$ cat config.mk
export PLATFORM = ihp-sg13g2
export DESIGN_NAME = seg_scan_driver
export DESIGN_NICKNAME = d
export VERILOG_FILES = /design/src/rtl/seg_scan_driver.sv
export SDC_FILE = /design/constraint.sdc
export NUM_CORES = 1
export LEC_CHECK = 0
export ABC_AREA = 1
export BUFFER_PORTS_ARGS = -buffer_cell sg13g2_buf_2
export CAP_MARGIN = 20
export CORE_MARGIN = 20
export CORE_UTILIZATION = 50
export DETAILED_ROUTE_END_ITERATION = 12
export PLACE_DENSITY = 0.87
export REMOVE_ABC_BUFFERS = 1
export SLEW_MARGIN = 5
export SYNTH_ARGS = -nofsm -noshare
export SYNTH_HDL_FRONTEND = slang
export SYNTH_SLANG_ARGS = --single-unit
$ cat constraint.sdc
create_clock -name i_Clock -period 2.05 [get_ports i_Clock]
set_input_delay 0.1025 -clock i_Clock [delete_from_list [all_inputs] [get_ports i_Clock]]
set_output_delay 0.1025 -clock i_Clock [all_outputs]
set_load 0.1 [all_outputs]
$ cat src/rtl/seg_scan_driver.sv
// Multiplexed N-digit 7-segment scan driver with slot-level input snapshot and PWM brightness.
// Define SEG_BLINK_EN to build the blink counter and per-digit blanking of edited digits.
module seg_scan_driver #(
    parameter int DIGITS    = 4,
    parameter int SCAN_DIV  = 256,
    parameter int PWM_BITS  = 3,
    parameter int BLINK_DIV = 16384
) (
    input  logic                  i_Clock,
    input  logic                  i_Reset,
    input  logic [4*DIGITS-1:0]   i_Digits_Bcd,
    input  logic [DIGITS-1:0]     i_Dots,
    input  logic [DIGITS-1:0]     i_Blink_Mask,
    input  logic [PWM_BITS-1:0]   i_Brightness,
    output logic [7:0]            o_Segments,
    output logic [DIGITS-1:0]     o_Digits,
    output logic                  o_Frame_Start
);
    localparam int SB = $clog2(SCAN_DIV);
    localparam int IW = (DIGITS > 1) ? $clog2(DIGITS) : 1;

    logic [SB-1:0]       scan_cnt_r;
    logic [IW-1:0]       digit_idx_r;
    logic [3:0]          snap_bcd_r;
    logic                snap_dot_r;
    logic                snap_mask_r;
    logic                snap_phase_r;
    logic [PWM_BITS-1:0] snap_bright_r;
    logic                blink_phase_s;

    logic                slot_start_s;
    logic [3:0]          cur_bcd_s;
    logic                cur_dot_s;
    logic                cur_mask_s;
    logic                cur_phase_s;
    logic [PWM_BITS-1:0] cur_bright_s;
    logic [PWM_BITS-1:0] pwm_phase_s;
    logic                lit_s;

    function automatic logic [6:0] seg7_decode(input logic [3:0] bcd);
        logic [6:0] segs;
        case (bcd)
            4'd0:    segs = 7'b0111111;
            4'd1:    segs = 7'b0000110;
            4'd2:    segs = 7'b1011011;
            4'd3:    segs = 7'b1001111;
            4'd4:    segs = 7'b1100110;
            4'd5:    segs = 7'b1101101;
            4'd6:    segs = 7'b1111101;
            4'd7:    segs = 7'b0000111;
            4'd8:    segs = 7'b1111111;
            4'd9:    segs = 7'b1101111;
            default: segs = 7'b0000000;
        endcase
        return segs;
    endfunction

`ifdef SEG_BLINK_EN
    localparam int BW = (BLINK_DIV > 1) ? $clog2(BLINK_DIV) : 1;
    logic [BW-1:0] blink_cnt_r;
    logic          blink_phase_r;

    // Blink half-period counter; phase toggles on each wrap.
    always_ff @(posedge i_Clock) begin
        if (i_Reset) begin
            blink_cnt_r   <= {BW{1'b0}};
            blink_phase_r <= 1'b0;
        end else if (blink_cnt_r == BW'(BLINK_DIV - 1)) begin
            blink_cnt_r   <= {BW{1'b0}};
            blink_phase_r <= ~blink_phase_r;
        end else begin
            blink_cnt_r   <= blink_cnt_r + BW'(1);
        end
    end

    assign blink_phase_s = blink_phase_r;
`else
    assign blink_phase_s = 1'b0;
`endif

    // On the first cycle of a slot the live inputs are used so the output register sees them at once.
    always_comb begin
        slot_start_s = (scan_cnt_r == {SB{1'b0}});
        pwm_phase_s  = scan_cnt_r[SB-1 -: PWM_BITS];
        if (slot_start_s) begin
            cur_bcd_s    = i_Digits_Bcd[4*int'(digit_idx_r) +: 4];
            cur_dot_s    = i_Dots[digit_idx_r];
            cur_mask_s   = i_Blink_Mask[digit_idx_r];
            cur_phase_s  = blink_phase_s;
            cur_bright_s = i_Brightness;
        end else begin
            cur_bcd_s    = snap_bcd_r;
            cur_dot_s    = snap_dot_r;
            cur_mask_s   = snap_mask_r;
            cur_phase_s  = snap_phase_r;
            cur_bright_s = snap_bright_r;
        end
        lit_s = (pwm_phase_s <= cur_bright_s) && !(cur_mask_s && cur_phase_s);
    end

    // Scan counter and digit index.
    always_ff @(posedge i_Clock) begin
        if (i_Reset) begin
            scan_cnt_r  <= {SB{1'b0}};
            digit_idx_r <= {IW{1'b0}};
        end else begin
            scan_cnt_r <= scan_cnt_r + SB'(1);
            if (scan_cnt_r == SB'(SCAN_DIV - 1)) begin
                if (digit_idx_r == IW'(DIGITS - 1)) begin
                    digit_idx_r <= {IW{1'b0}};
                end else begin
                    digit_idx_r <= digit_idx_r + IW'(1);
                end
            end else begin
                digit_idx_r <= digit_idx_r;
            end
        end
    end

    // Slot snapshot, held for the remainder of the slot.
    always_ff @(posedge i_Clock) begin
        if (i_Reset) begin
            snap_bcd_r    <= 4'd0;
            snap_dot_r    <= 1'b0;
            snap_mask_r   <= 1'b0;
            snap_phase_r  <= 1'b0;
            snap_bright_r <= {PWM_BITS{1'b0}};
        end else if (slot_start_s) begin
            snap_bcd_r    <= cur_bcd_s;
            snap_dot_r    <= cur_dot_s;
            snap_mask_r   <= cur_mask_s;
            snap_phase_r  <= cur_phase_s;
            snap_bright_r <= cur_bright_s;
        end else begin
            snap_bcd_r    <= snap_bcd_r;
            snap_dot_r    <= snap_dot_r;
            snap_mask_r   <= snap_mask_r;
            snap_phase_r  <= snap_phase_r;
            snap_bright_r <= snap_bright_r;
        end
    end

    // Registered segment, digit-enable and frame-start outputs.
    always_ff @(posedge i_Clock) begin
        if (i_Reset) begin
            o_Segments    <= 8'h00;
            o_Digits      <= {DIGITS{1'b0}};
            o_Frame_Start <= 1'b0;
        end else begin
            o_Frame_Start <= slot_start_s && (digit_idx_r == {IW{1'b0}});
            if (lit_s) begin
                o_Segments <= {cur_dot_s, seg7_decode(cur_bcd_s)};
                o_Digits   <= DIGITS'(1) << digit_idx_r;
            end else begin
                o_Segments <= 8'h00;
                o_Digits   <= {DIGITS{1'b0}};
            end
        end
    end

endmodule

# Yosys cells after proc, flatten, opt, wreduce, memory -nomap -nowiden
# Memories as Yosys holds them, arrays and structs flattened. A register that Yosys moved wholly into a read port is not among the register bits.
# Index checks and enable logic that the tools add are counted.
# Widths: inputs -> output; s select.
# word_totals
reg_bits	33
ram_bits	0
n_memories	1
latchBits	0
elab_cells	37
output_inout_bits	13
input_bits	29
rom_bits	112
# classes
shift	2
n_mul	0
add_sub_neg	2
div_mod_pow	0
eq_ne	2
reduce_logical	7
muxes	10
bitwise_logic	1
magnitude_cmp	2
# mem_list
memory	words	word_bits	rd	rd_clocked_by_memory_dff	wr	line_no	text
(no name shown)	16	7	1	1	0	42	case (bcd)
# op_table
op	n
$shiftx 16x5->4	1
$add 8x1->8 const B	1
$eq 8x8->1 const B	1
$logic_not 8->1	1
$mux 1	5
$bmux 1 s2	2
$mux 4	1
$shl 1x2->4 const A	1
$le 3x3->1	1
$logic_and 1x1->1	3
$lt 2x3->1 const B	1
$mux 3	1
$add 2x1->2 const B	1
$eq 2x2->1 const B	1
$logic_not 2->1	1
$mux 2	1
$reduce_or 2->1	1
$logic_not 1->1	1
$not 1->1	1

# Depth between registers and ports, before layout
# Gate-level depths: netlist of the first run.
# logic_depth
ltp_word	8
depth_mapped	12
mapped_depth_nobuf	12

# Least setup slack after synthesis of the first run
# OpenSTA, ideal clock, no wires.
# synth_path
kind	reg2reg
from	register scan_cnt_r[4]
to	register o_Segments[3]
required_ps	1925
slack_ps	941
path_buffers	1
synth_period_minus_slack_ps	1109
setup_time_ps	125
arrival_time_ps	984
stages_incl_launch_ff	11
cell_sequence	dfrbpq_1 nor2_2 nand2_2 nor2_2 inv_4 buf_8 nand2_1 nand3_1 nand3_1 nand3_1 nor2_1
# synth_between
elab_chain_len	7
elab_cells_between_ends	11
classes_between	order compare: 1; mux: 4; bitwise: 1; reduce/logical: 5
# synth_lines
item	line_no	text
start, declared	22	logic [SB-1:0] scan_cnt_r;
start signal, assigned	104	scan_cnt_r <= {SB{1'b0}};
start signal, assigned	107	scan_cnt_r <= scan_cnt_r + SB'(1);
$logic_not 8->1 *	83	slot_start_s = (scan_cnt_r == {SB{1'b0}});
parallel branches: the longest is 6 deep, another holds $le 3x3->1	--	
end, declared	15	output logic [7:0] o_Segments,
# Mark *: on every way between the ends.
# A chain may end at the register's enable or synchronous reset.

# Worst setup path in the final report of the first run
# layout_path
from	register digit_idx_r[0]
to	register o_Segments[3]
# layout_between
elab_chain_len	8
elab_cells_between_ends	10
classes_between	shift: 1; mux: 4; bitwise: 1; reduce/logical: 4
# layout_lines
item	line_no	text
start, declared	23	logic [IW-1:0] digit_idx_r;
start signal, assigned	105	digit_idx_r <= {IW{1'b0}};
start signal, assigned	110	digit_idx_r <= {IW{1'b0}};
start signal, assigned	112	digit_idx_r <= digit_idx_r + IW'(1);
$bmux 1 s2	88	cur_mask_s = i_Blink_Mask[digit_idx_r];
$mux 1 (not written as such)	88	
$mux 1	85	if (slot_start_s) begin
$logic_and 1x1->1	98	lit_s = (pwm_phase_s <= cur_bright_s) && !(cur_mask_s && cur_phase_s);
$logic_not 1->1	98	
$logic_and 1x1->1	98	
$not 1->1 (no source line)	--	
$reduce_or 2->1 (no source line)	--	
# Several ways; a longest one is shown, not always the timed one. The select of a mux whose other input is x is not followed.

==> impl_metrics.yaml, run 1 <==
detailed_routing:
  drtIter0Drc: 76
  wl_um: 5860
  drtPass1Iterations: 4
  ant_nets: 0
  wl_metal4_um: 260
  vias: 1586
  metal2_length_um: 2960
  post_drt_wl_per_cell_um: 18.9
  metal3_wirelength_um: 2640
  drt-vias-per-instance: 5.12
  drc_errors: 0
final_layout:
  nets: 334
  final_cell_mix: "nor2_1, buf_2, nand2_1, dfrbpq_1, tiehi"
  multi_input_area_um2: 1320
  layout_commonest_cell: "nor2_1"
  seq_area_um2: 1620
  syn_to_final_growth_pct: 23.5
  antenna_cells: 0
  drive_gt1_frac: 0.200
  fill_cells: 315
place:
  dp.final_hpwl_um: 4720
  gp_congestion: 0.499
  portBuffers: 41
timing:
  grt_setup_unrepaired: "no"
  period_share: 0.725
  slew_headroom: 0.904
  finalMaxSlewViolations: 0
  tns_ns: 0
  worst_pin_slew_ns: 0.240
  fmax_mhz: 673
  finalSetupViolations: 0
  drv_fanout: 0
  finalHoldViolCount: 0
  finClkSkew_ns: 0.00590
  fin_crit_ns: 1.49
clock_tree:
  htree_levels: 3
  clockRootBuffer: "buf_4"
  clk_pin_slew_worst_paths_ns: 0.04
  cts_setup_buffers: 0
  cts_resized: 0
  cts_tree: "built"
  clk_latency_ns: 0.22
  cts_num_sinks: 33
  numCtsBuffers: 9
  ctsHoldBuffers: 0
  cts_buffer_depth: 2
yosys:
  synth.distinct_cells: 22
  synth_top_area_frac: 0.511
  avgSynthCellArea_um2: 14.4
  syn_area_um2: 3160
  netlist_instances: 219
  synthMuxAreaShare: 0
  synth_largest_area_cell: "dfrbpq_1"
  synth_simple_gate_area_frac: 0.366
  ys_warn_count: 1
  synth-seq-cells: 33
  synth_area_leaders: "dfrbpq_1, nor2_1, nand2_1"
  synth_comb_area_leader: "simple AND/OR/NAND/NOR gates"
  yosysSeqAreaShare: 0.511
  synth-xor-area-share: 0
  synth_compound_area_frac: 0.0505
power:
  power_frac_clock: 0.215
  switching_share: 0.235
  p_sw_uw: 361
  fin_total_pwr_uw: 1540
  p_per_area_nw_per_um2: 394
  ir_worst_vdd_mv: 2.50
  p_seq_frac: 0.613
  p_int_uw: 1180
  p_leak_uw: 0.148
  p_comb_frac: 0.172
setup_path:
  worstRegToRegCells: 11
  r2r_start: "digit_idx_r[0]$_SDFFE_PP0P_"
  max_stage_delay_ns: 0.26
  crit_required_ns: 2.15
  cp_top_family: "simple AND/OR/NAND/NOR gates"
  worstSetupStartpointType: "register"
  cp_common_cell: "nand2_1"
  worstSetupPathType: "reg2reg"
  cp-end-kind: "register"
  critical_path.cell_chain: "buf_1 -> nor2_1 -> nand2_1 -> nand2_1 -> nor2_1 -> nand2_1 -> nand2_2 -> nand2_2 -> nand2_1 -> nand3_1 -> nor2_1"
  crit_arrival_ns: 1.58
  crit_buf_inv: 1
  cp_max_fo: 7
  ff2ff_setup_slack_ns: 0.56
  cp_slowest_cell: "dfrbpq_1"
  r2r-end: "o_Segments[3]$_SDFF_PP0_"
min_path:
  min_from: "i_Reset"
  hold_class: "in2reg"
  holdPathEnd: "snap_bcd_r[1]$_SDFFE_PP0P_"
  hold_path_depth: 2
grt:
  antenna_found_initial: 0
  grt_pass1_wl_um: 9490
  grt_pass1_vias: 1648
  grt_max_degree: 9
  grt_use_total: 0.0610
  globalRoute.totalOverflow: 0
floorplan:
  rows: 20
  die_w_um: 120
  initial_core_util: 0.528
  die_y_um: 120
  taps: 0
  die_area_um2: 14300
  ioPinCount: 42
  coreArea_um2: 5990
run:
  cap_violations: 0
run_status:
  status: "finished, final reports clean"
layout make-up:
cell class,instances,area share
sequential,33,0.414
multi-input combinational,156,0.337
timing repair buffer,50,0.112
tie,33,0.0613
clock buffer,9,0.0335
inverter,22,0.0321
clock inverter,7,0.00976
flip-flops by register name (all words and copies together), names as in the netlist:
register	count
scan_cnt_r	8
digit_idx_r	2
o_Frame_Start	1
o_Digits	4
snap_phase_r	1
o_Segments	8
snap_dot_r	1
snap_mask_r	1
snap_bcd_r	4
snap_bright_r	3
Yosys cell counts, drive strengths merged:
master and number:
o21ai 4, a221oi 2, nor2b 5, a22oi 2
tiehi 1, dfrbpq 33, buf 7, nor2 47
nor3 23, inv 22, nor4 1, nand2 44
a21oi 8, nand2b 9, nand3 11
power groups by stage:
stage               Sequential [µW]  Clock (µW)  Combinational [µW]
detailed placement              953           0                 264
floorplan                      1050           0                98.6
global placement                950           0                 261
CTS                             943         339                 265
global route                    944         364                 287
finish                          943         330                 265
worst max-delay path by stage:
| stage | start | end | slack (ns) | cells past startpoint |
|---|---|---|---|---|
| 5_1_grt | digit_idx_r[0]$_SDFFE_PP0P_ | o_Segments[3]$_SDFF_PP0_ | 0.40 | 11 |
| 6_report | digit_idx_r[0]$_SDFFE_PP0P_ | o_Segments[3]$_SDFF_PP0_ | 0.56 | 11 |
| 2_1_floorplan | digit_idx_r[0]$_SDFFE_PP0P_ | o_Segments[3]$_SDFF_PP0_ | 0.81 | 10 |
| 4_1_cts | digit_idx_r[0]$_SDFFE_PP0P_ | o_Segments[3]$_SDFF_PP0_ | 0.57 | 11 |
| 3_3_place_gp | digit_idx_r[0]$_SDFFE_PP0P_ | o_Segments[3]$_SDFF_PP0_ | 0.64 | 11 |
| 3_5_place_dp | digit_idx_r[0]$_SDFFE_PP0P_ | o_Segments[3]$_SDFF_PP0_ | 0.58 | 11 |
through the flow:
stage	utilization	worst slack, ns	hold slack [ns]	cells	area, µm²
after CTS	0.652	0.566	0.0399	310	3900
after floorplan	-	0.810	0.155	244	3300
final	0.652	0.564	0.0481	310	3900
after global routing	0.652	0.399	0.0383	310	3900
after global placement	0.624	0.637	0.269	294	3740
after detailed placement	0.624	0.576	0.280	294	3740
routing by layer:
metal | track usage | up-vias | share of wire
Metal5 | 0 | - | 0
Metal4 | 0.00102 | 0 | 0.044
Metal3 | 0.0979 | 43 | 0.45
Metal2 | 0.152 | 677 | 0.51
Metal1 | - | 866 | -
cell families (layout without fill, tap and decap cells):
group | Yosys count | in the layout
other cells | 1 | 33
simple gates | 140 | 140
flops | 33 | 33
buf+inv | 29 | 88
compound gates | 16 | 16
(Power assumes the default switching activity.)
==> inputs of run 2 (changes only) <==
- ABC_AREA: 1 -> 0
- PLACE_DENSITY: 0.87 -> 0.88
- clock period: 2.05 -> 1.4 ns (I/O delays scaled with it)
==> impl_metrics.yaml, run 2 <==
final_layout:
  reg.largest.list: "o_Segments: 8 flops, scan_cnt_r: 8 flops"
  nets: 281
  fill_cells: 264
  syn_to_final_growth_pct: 29.9
  antenna_cells: 0
  drive_gt1_frac: 0.237
  final_cell_mix: "buf_2, dfrbpq_1, tiehi, buf_1, nor2_1"
  layout_commonest_cell: "buf_2"
  postLayoutCellArea_um2: 3870
timing:
  grt_setup_unrepaired: "no"
  slew_headroom: 0.913
  period_share: 0.942
  finalHoldViolCount: 0
  tns_ns: 0
  finalWorstSetupSlack_ns: 0.0819
  drv_fanout: 0
  fmax_mhz: 759
  worst_pin_slew_ns: 0.218
  finClkSkew_ns: 0.00393
  finalMaxSlewViolations: 0
  finalSetupViolations: 0
  fin_crit_ns: 1.32
  hold_slack_ns: 0.0490
detailed_routing:
  ant_nets: 0
  wl_um: 5580
  drc_errors: 0
  drtPass1Iterations: 6
  vias: 1370
  drtIter0Drc: 63
  drt-vias-per-instance: 5.33
  post_drt_wl_per_cell_um: 21.7
yosys:
  synth_largest_area_cell: "dfrbpq_1"
  synth_area_leaders: "dfrbpq_1, mux4_1, nor2_1"
  ys_warn_count: 1
  synth_top_area_frac: 0.542
  netlist_instances: 151
  ys.flop_type: "dfrbpq_1"
  avgSynthCellArea_um2: 19.7
  post-synth-top-count-cell: "dfrbpq_1"
  yosysSeqAreaShare: 0.542
  synth-seq-cells: 33
  synth.distinct_cells: 32
  syn_area_um2: 2980
  synth_common_cells: "dfrbpq_1, nor2_1, a21oi_1, nand2_1"
clock_tree:
  clockRootBuffer: "buf_4"
  htree_levels: 3
  clk_pin_slew_worst_paths_ns: 0.04
  clk_latency_ns: 0.21
  cts_tree: "built"
  numCtsBuffers: 9
  cts_num_sinks: 33
  cts_buffer_depth: 2
setup_path:
  worstSetupStartpointType: "register"
  worstSetupPathType: "reg2reg"
  worstRegToRegCells: 6
  r2r-end: "o_Segments[3]$_SDFF_PP0_"
  ff2ff_setup_slack_ns: 0.08
  crit_arrival_ns: 1.39
  crit_required_ns: 1.47
  worstSetupStartpoint: "digit_idx_r[0]$_SDFFE_PP0P_"
  cp-end-kind: "register"
  cp_max_fo: 8
  endpoint: "o_Segments[3]$_SDFF_PP0_"
  r2r_start: "digit_idx_r[0]$_SDFFE_PP0P_"
grt:
  grt_use_total: 0.0582
  antenna_found_initial: 0
  grt_pass1_vias: 1378
  globalRoute.totalOverflow: 0
  grt_pass1_wl_um: 8700
  grt_max_degree: 9
place:
  dp.final_hpwl_um: 4490
  place_area_um2: 3650
  gp_congestion: 0.547
  pre_cts_ws_ns: 0.0629
  portBuffers: 41
run:
  cap_violations: 0
floorplan:
  die_y_um: 117
  ioPinCount: 42
  rows: 19
  taps: 0
  coreArea_um2: 5520
  initial_core_util: 0.540
  die_w_um: 117
  die_area_um2: 13700
run_status:
  status: "finished, final reports clean"
min_path:
  hold_class: "in2reg"
power:
  p_leak_uw: 0.121
  p_per_area_nw_per_um2: 585
  ir_worst_vdd_mv: 4.89
==> run 2: how the worst min path moves through the flow <==
stage	startpoint	endpoint	slack [ns]	cells after the start
floorplan	i_Reset	snap_bright_r[0]$_SDFFE_PP0P_	0.12	1
global placement	i_Reset	scan_cnt_r[5]$_SDFF_PP0_	0.23	2
detailed placement	i_Reset	scan_cnt_r[5]$_SDFF_PP0_	0.23	2
CTS	i_Brightness[1]	snap_bright_r[1]$_SDFFE_PP0P_	0.04	3
global route	i_Brightness[0]	snap_bright_r[0]$_SDFFE_PP0P_	0.04	3
finish	i_Brightness[1]	snap_bright_r[1]$_SDFFE_PP0P_	0.05	3
==> run 2: logic make-up (layout without fill, tap and decap cells) <==
group,count (synthesis),in the layout,share of synthesized area
simple gates,55,55,0.169
buf+inv,15,89,0.0414
other cells,1,33,0.00243
mux,9,9,0.0950
xor+xnor,10,10,0.0487
flops,33,33,0.542
compound gates,28,28,0.101
==> run 2: repair_timing <==
item,4_1_cts,5_1_grt
setup buffers,0,4
endpoints found under the setup margin,0,11
gates resized for setup,0,3
endpoints found under the hold margin,1,0
hold buffers,1,0
==> run 2: metal layers <==
| metal | vias to the layer above | track usage | wire, µm |
|---|---|---|---|
| Metal3 | 38 | 0.0880 | 2450 |
| Metal1 | 744 | - | - |
| Metal5 | - | 0 | 0 |
| Metal2 | 588 | 0.153 | 2880 |
| Metal4 | 0 | 0 | 261 |
==> run 2: layout make-up <==
type / count / area (µm²) / share of cell area
Sequential cell: 33 / 1620 / 0.418
Multi-Input combinational cell: 102 / 1230 / 0.319
Timing Repair Buffer: 67 / 581 / 0.150
Tie cell: 33 / 240 / 0.0619
Clock buffer: 9 / 131 / 0.0337
Clock inverter: 7 / 38.1 / 0.00984
Inverter: 6 / 32.7 / 0.00843
==> run 2: worst max-delay path, stage by stage (launching register included) <==
cell and delay (ns):
dfrbpq_1 0.30, mux4_1 0.30, mux2_1 0.22, buf_1 0.12, nand2_1 0.05, nand2b_1 0.09, a221oi_1 0.10
==> run 2: where the power goes <==
group / internal (µW) / switching, µW / total [µW]
logic: 132 / 279 / 412
registers: 1360 / 16.4 / 1380
clock network: 250 / 226 / 476
==> run 2: through the flow <==
step,power [µW],instances,utilization
after floorplan,1670,174,-
after global placement,1790,236,0.662
after detailed placement,1800,236,0.662
after CTS,2280,253,0.695
after global routing,2350,257,0.702
final,2270,257,0.702
==> inputs of run 3 (changes only) <==
- CORE_ASPECT_RATIO: unset -> 0.8
==> impl_metrics.yaml, run 3 (synthesis results as in run 2) <==
clock_tree:
  numCtsBuffers: 9
  cts_buffer_depth: 2
  htree_levels: 3
  cts_tree: "built"
  clk_latency_ns: 0.22
  cts_num_sinks: 33
  clk_pin_slew_worst_paths_ns: 0.04
  clockRootBuffer: "buf_4"
detailed_routing:
  ant_nets: 0
  vias: 1353
  metal2_length_um: 3150
  wl_metal4_um: 133
  wl_um: 5840
  drt-vias-per-instance: 5.24
  drc_errors: 0
  drtPass1Iterations: 4
  post_drt_wl_per_cell_um: 22.6
  metal3_wirelength_um: 2550
  drtIter0Drc: 34
final_layout:
  syn_to_final_growth_pct: 30.8
  drive_gt1_frac: 0.244
  stdcell_count: 258
  final_cell_mix: "buf_2, tiehi, dfrbpq_1, buf_1, nor2_1"
  antenna_cells: 0
  nets: 282
  reg.largest.list: "o_Segments: 8 flops, scan_cnt_r: 8 flops"
  layout_commonest_cell: "buf_2"
  finalCoreUtilization: 0.706
place:
  gp_congestion: 0.580
  place_inst: 237
  pre_cts_ws_ns: 0.0567
  dp.final_hpwl_um: 4670
  portBuffers: 41
timing:
  drv_fanout: 0
  finalWorstSetupSlack_ns: 0.0785
  fmax_mhz: 757
  fin_crit_ns: 1.32
  finalSetupViolations: 0
  slew_headroom: 0.908
  finClkSkew_ns: 0.00406
  finalMaxSlewViolations: 0
  hold_slack_ns: 0.0300
  finalHoldViolCount: 0
  tns_ns: 0
  period_share: 0.944
  worst_pin_slew_ns: 0.230
setup_path:
  worstSetupPathType: "reg2reg"
  crit_arrival_ns: 1.42
  cp_max_fo: 6
  worstSetupStartpointType: "register"
  cp-end-kind: "register"
  crit_required_ns: 1.50
floorplan:
  initial_core_util: 0.540
  die_w_um: 126
  taps: 0
  ioPinCount: 42
  die_area_um2: 13800
  coreArea_um2: 5520
  die_y_um: 109
  rows: 17
power:
  switching_share: 0.230
  ir_worst_vdd_mv: 5.85
  p_leak_uw: 0.119
  p_seq_frac: 0.606
  p_comb_frac: 0.184
  p_per_area_nw_per_um2: 583
  power_frac_clock: 0.210
  p_int_uw: 1750
  p_sw_uw: 523
run:
  cap_violations: 0
grt:
  grt_use_total: 0.0602
  globalRoute.totalOverflow: 0
  grt_pass1_vias: 1393
  grt_pass1_wl_um: 8920
  antenna_found_initial: 0
  grt_max_degree: 9
run_status:
  status: "finished, final reports clean"
min_path:
  hold_class: "in2reg"
[run 3: cell types whose count changed in the layout (fill, tap and decap cells not counted)]
cell	before	now
buf_2	47	45
buf_4	9	11
buf_1	19	20
dfrbpq_1	33	32
dfrbpq_2	0	1
nor3_1	5	4
nor3_2	0	1
[run 3: metal layers]
| metal | GRT usage | share of wire | vias to the layer above |
|---|---|---|---|
| Metal1 | - | - | 744 |
| Metal2 | 0.147 | 0.54 | 575 |
| Metal3 | 0.0980 | 0.44 | 34 |
| Metal4 | 0.00135 | 0.023 | 0 |
| Metal5 | 0 | 0 | - |
[run 3: stage by stage]
| step | power (µW) | instance area [µm²] |
|---|---|---|
| 3_5_place_dp | 1800 | 3660 |
| 6_report | 2270 | 3900 |
| 2_1_floorplan | 1670 | 3120 |
| 4_1_cts | 2280 | 3840 |
| 3_3_place_gp | 1790 | 3660 |
| 5_1_grt | 2360 | 3900 |
[run 3: layout make-up]
type                    instances  area (µm²)
repair buffers                 68         599
inverters                       6        32.7
clock inverters                 7        38.1
multi-input cells             102        1240
clock buffers                   9         131
tie cells                      33         240
fillers                       271        1620
flip-flops and latches         33        1620
[run 3: critical path: stages (launching register included)]
cell and delay [ns]:
dfrbpq_1 0.19, buf_1 0.16, and4_1 0.21, and2_1 0.15, nand4_1 0.18, or2_1 0.16, xnor2_1 0.09, nor2_1 0.06
[run 3: final timing paths]
| path | from | to | slack, ns | depth (start not counted) |
|---|---|---|---|---|
| max | scan_cnt_r[0]$_SDFF_PP0_ | digit_idx_r[1]$_SDFFE_PP0P_ | 0.08 | 7 |
| min | i_Brightness[1] | snap_bright_r[1]$_SDFFE_PP0P_ | 0.03 | 3 |
| max reg2reg | scan_cnt_r[0]$_SDFF_PP0_ | digit_idx_r[1]$_SDFFE_PP0P_ | 0.08 | 7 |
| min reg2reg | snap_bright_r[0]$_SDFFE_PP0P_ | snap_bright_r[0]$_SDFFE_PP0P_ | 0.31 | 2 |
[run 3: repair_timing]
action	CTS	global route
setup buffers	0	4
hold endpoints to repair	3	0
endpoints found under the setup margin	0	11
resized for setup	0	5
hold buffers	1	0
[run 3: power by group through the flow]
stage | clock [µW] | sequential (µW) | combinational, µW
6_report | 478 | 1380 | 418
5_1_grt | 530 | 1380 | 447
4_1_cts | 493 | 1380 | 410
3_5_place_dp | 0 | 1390 | 407
3_3_place_gp | 0 | 1390 | 400
2_1_floorplan | 0 | 1530 | 143
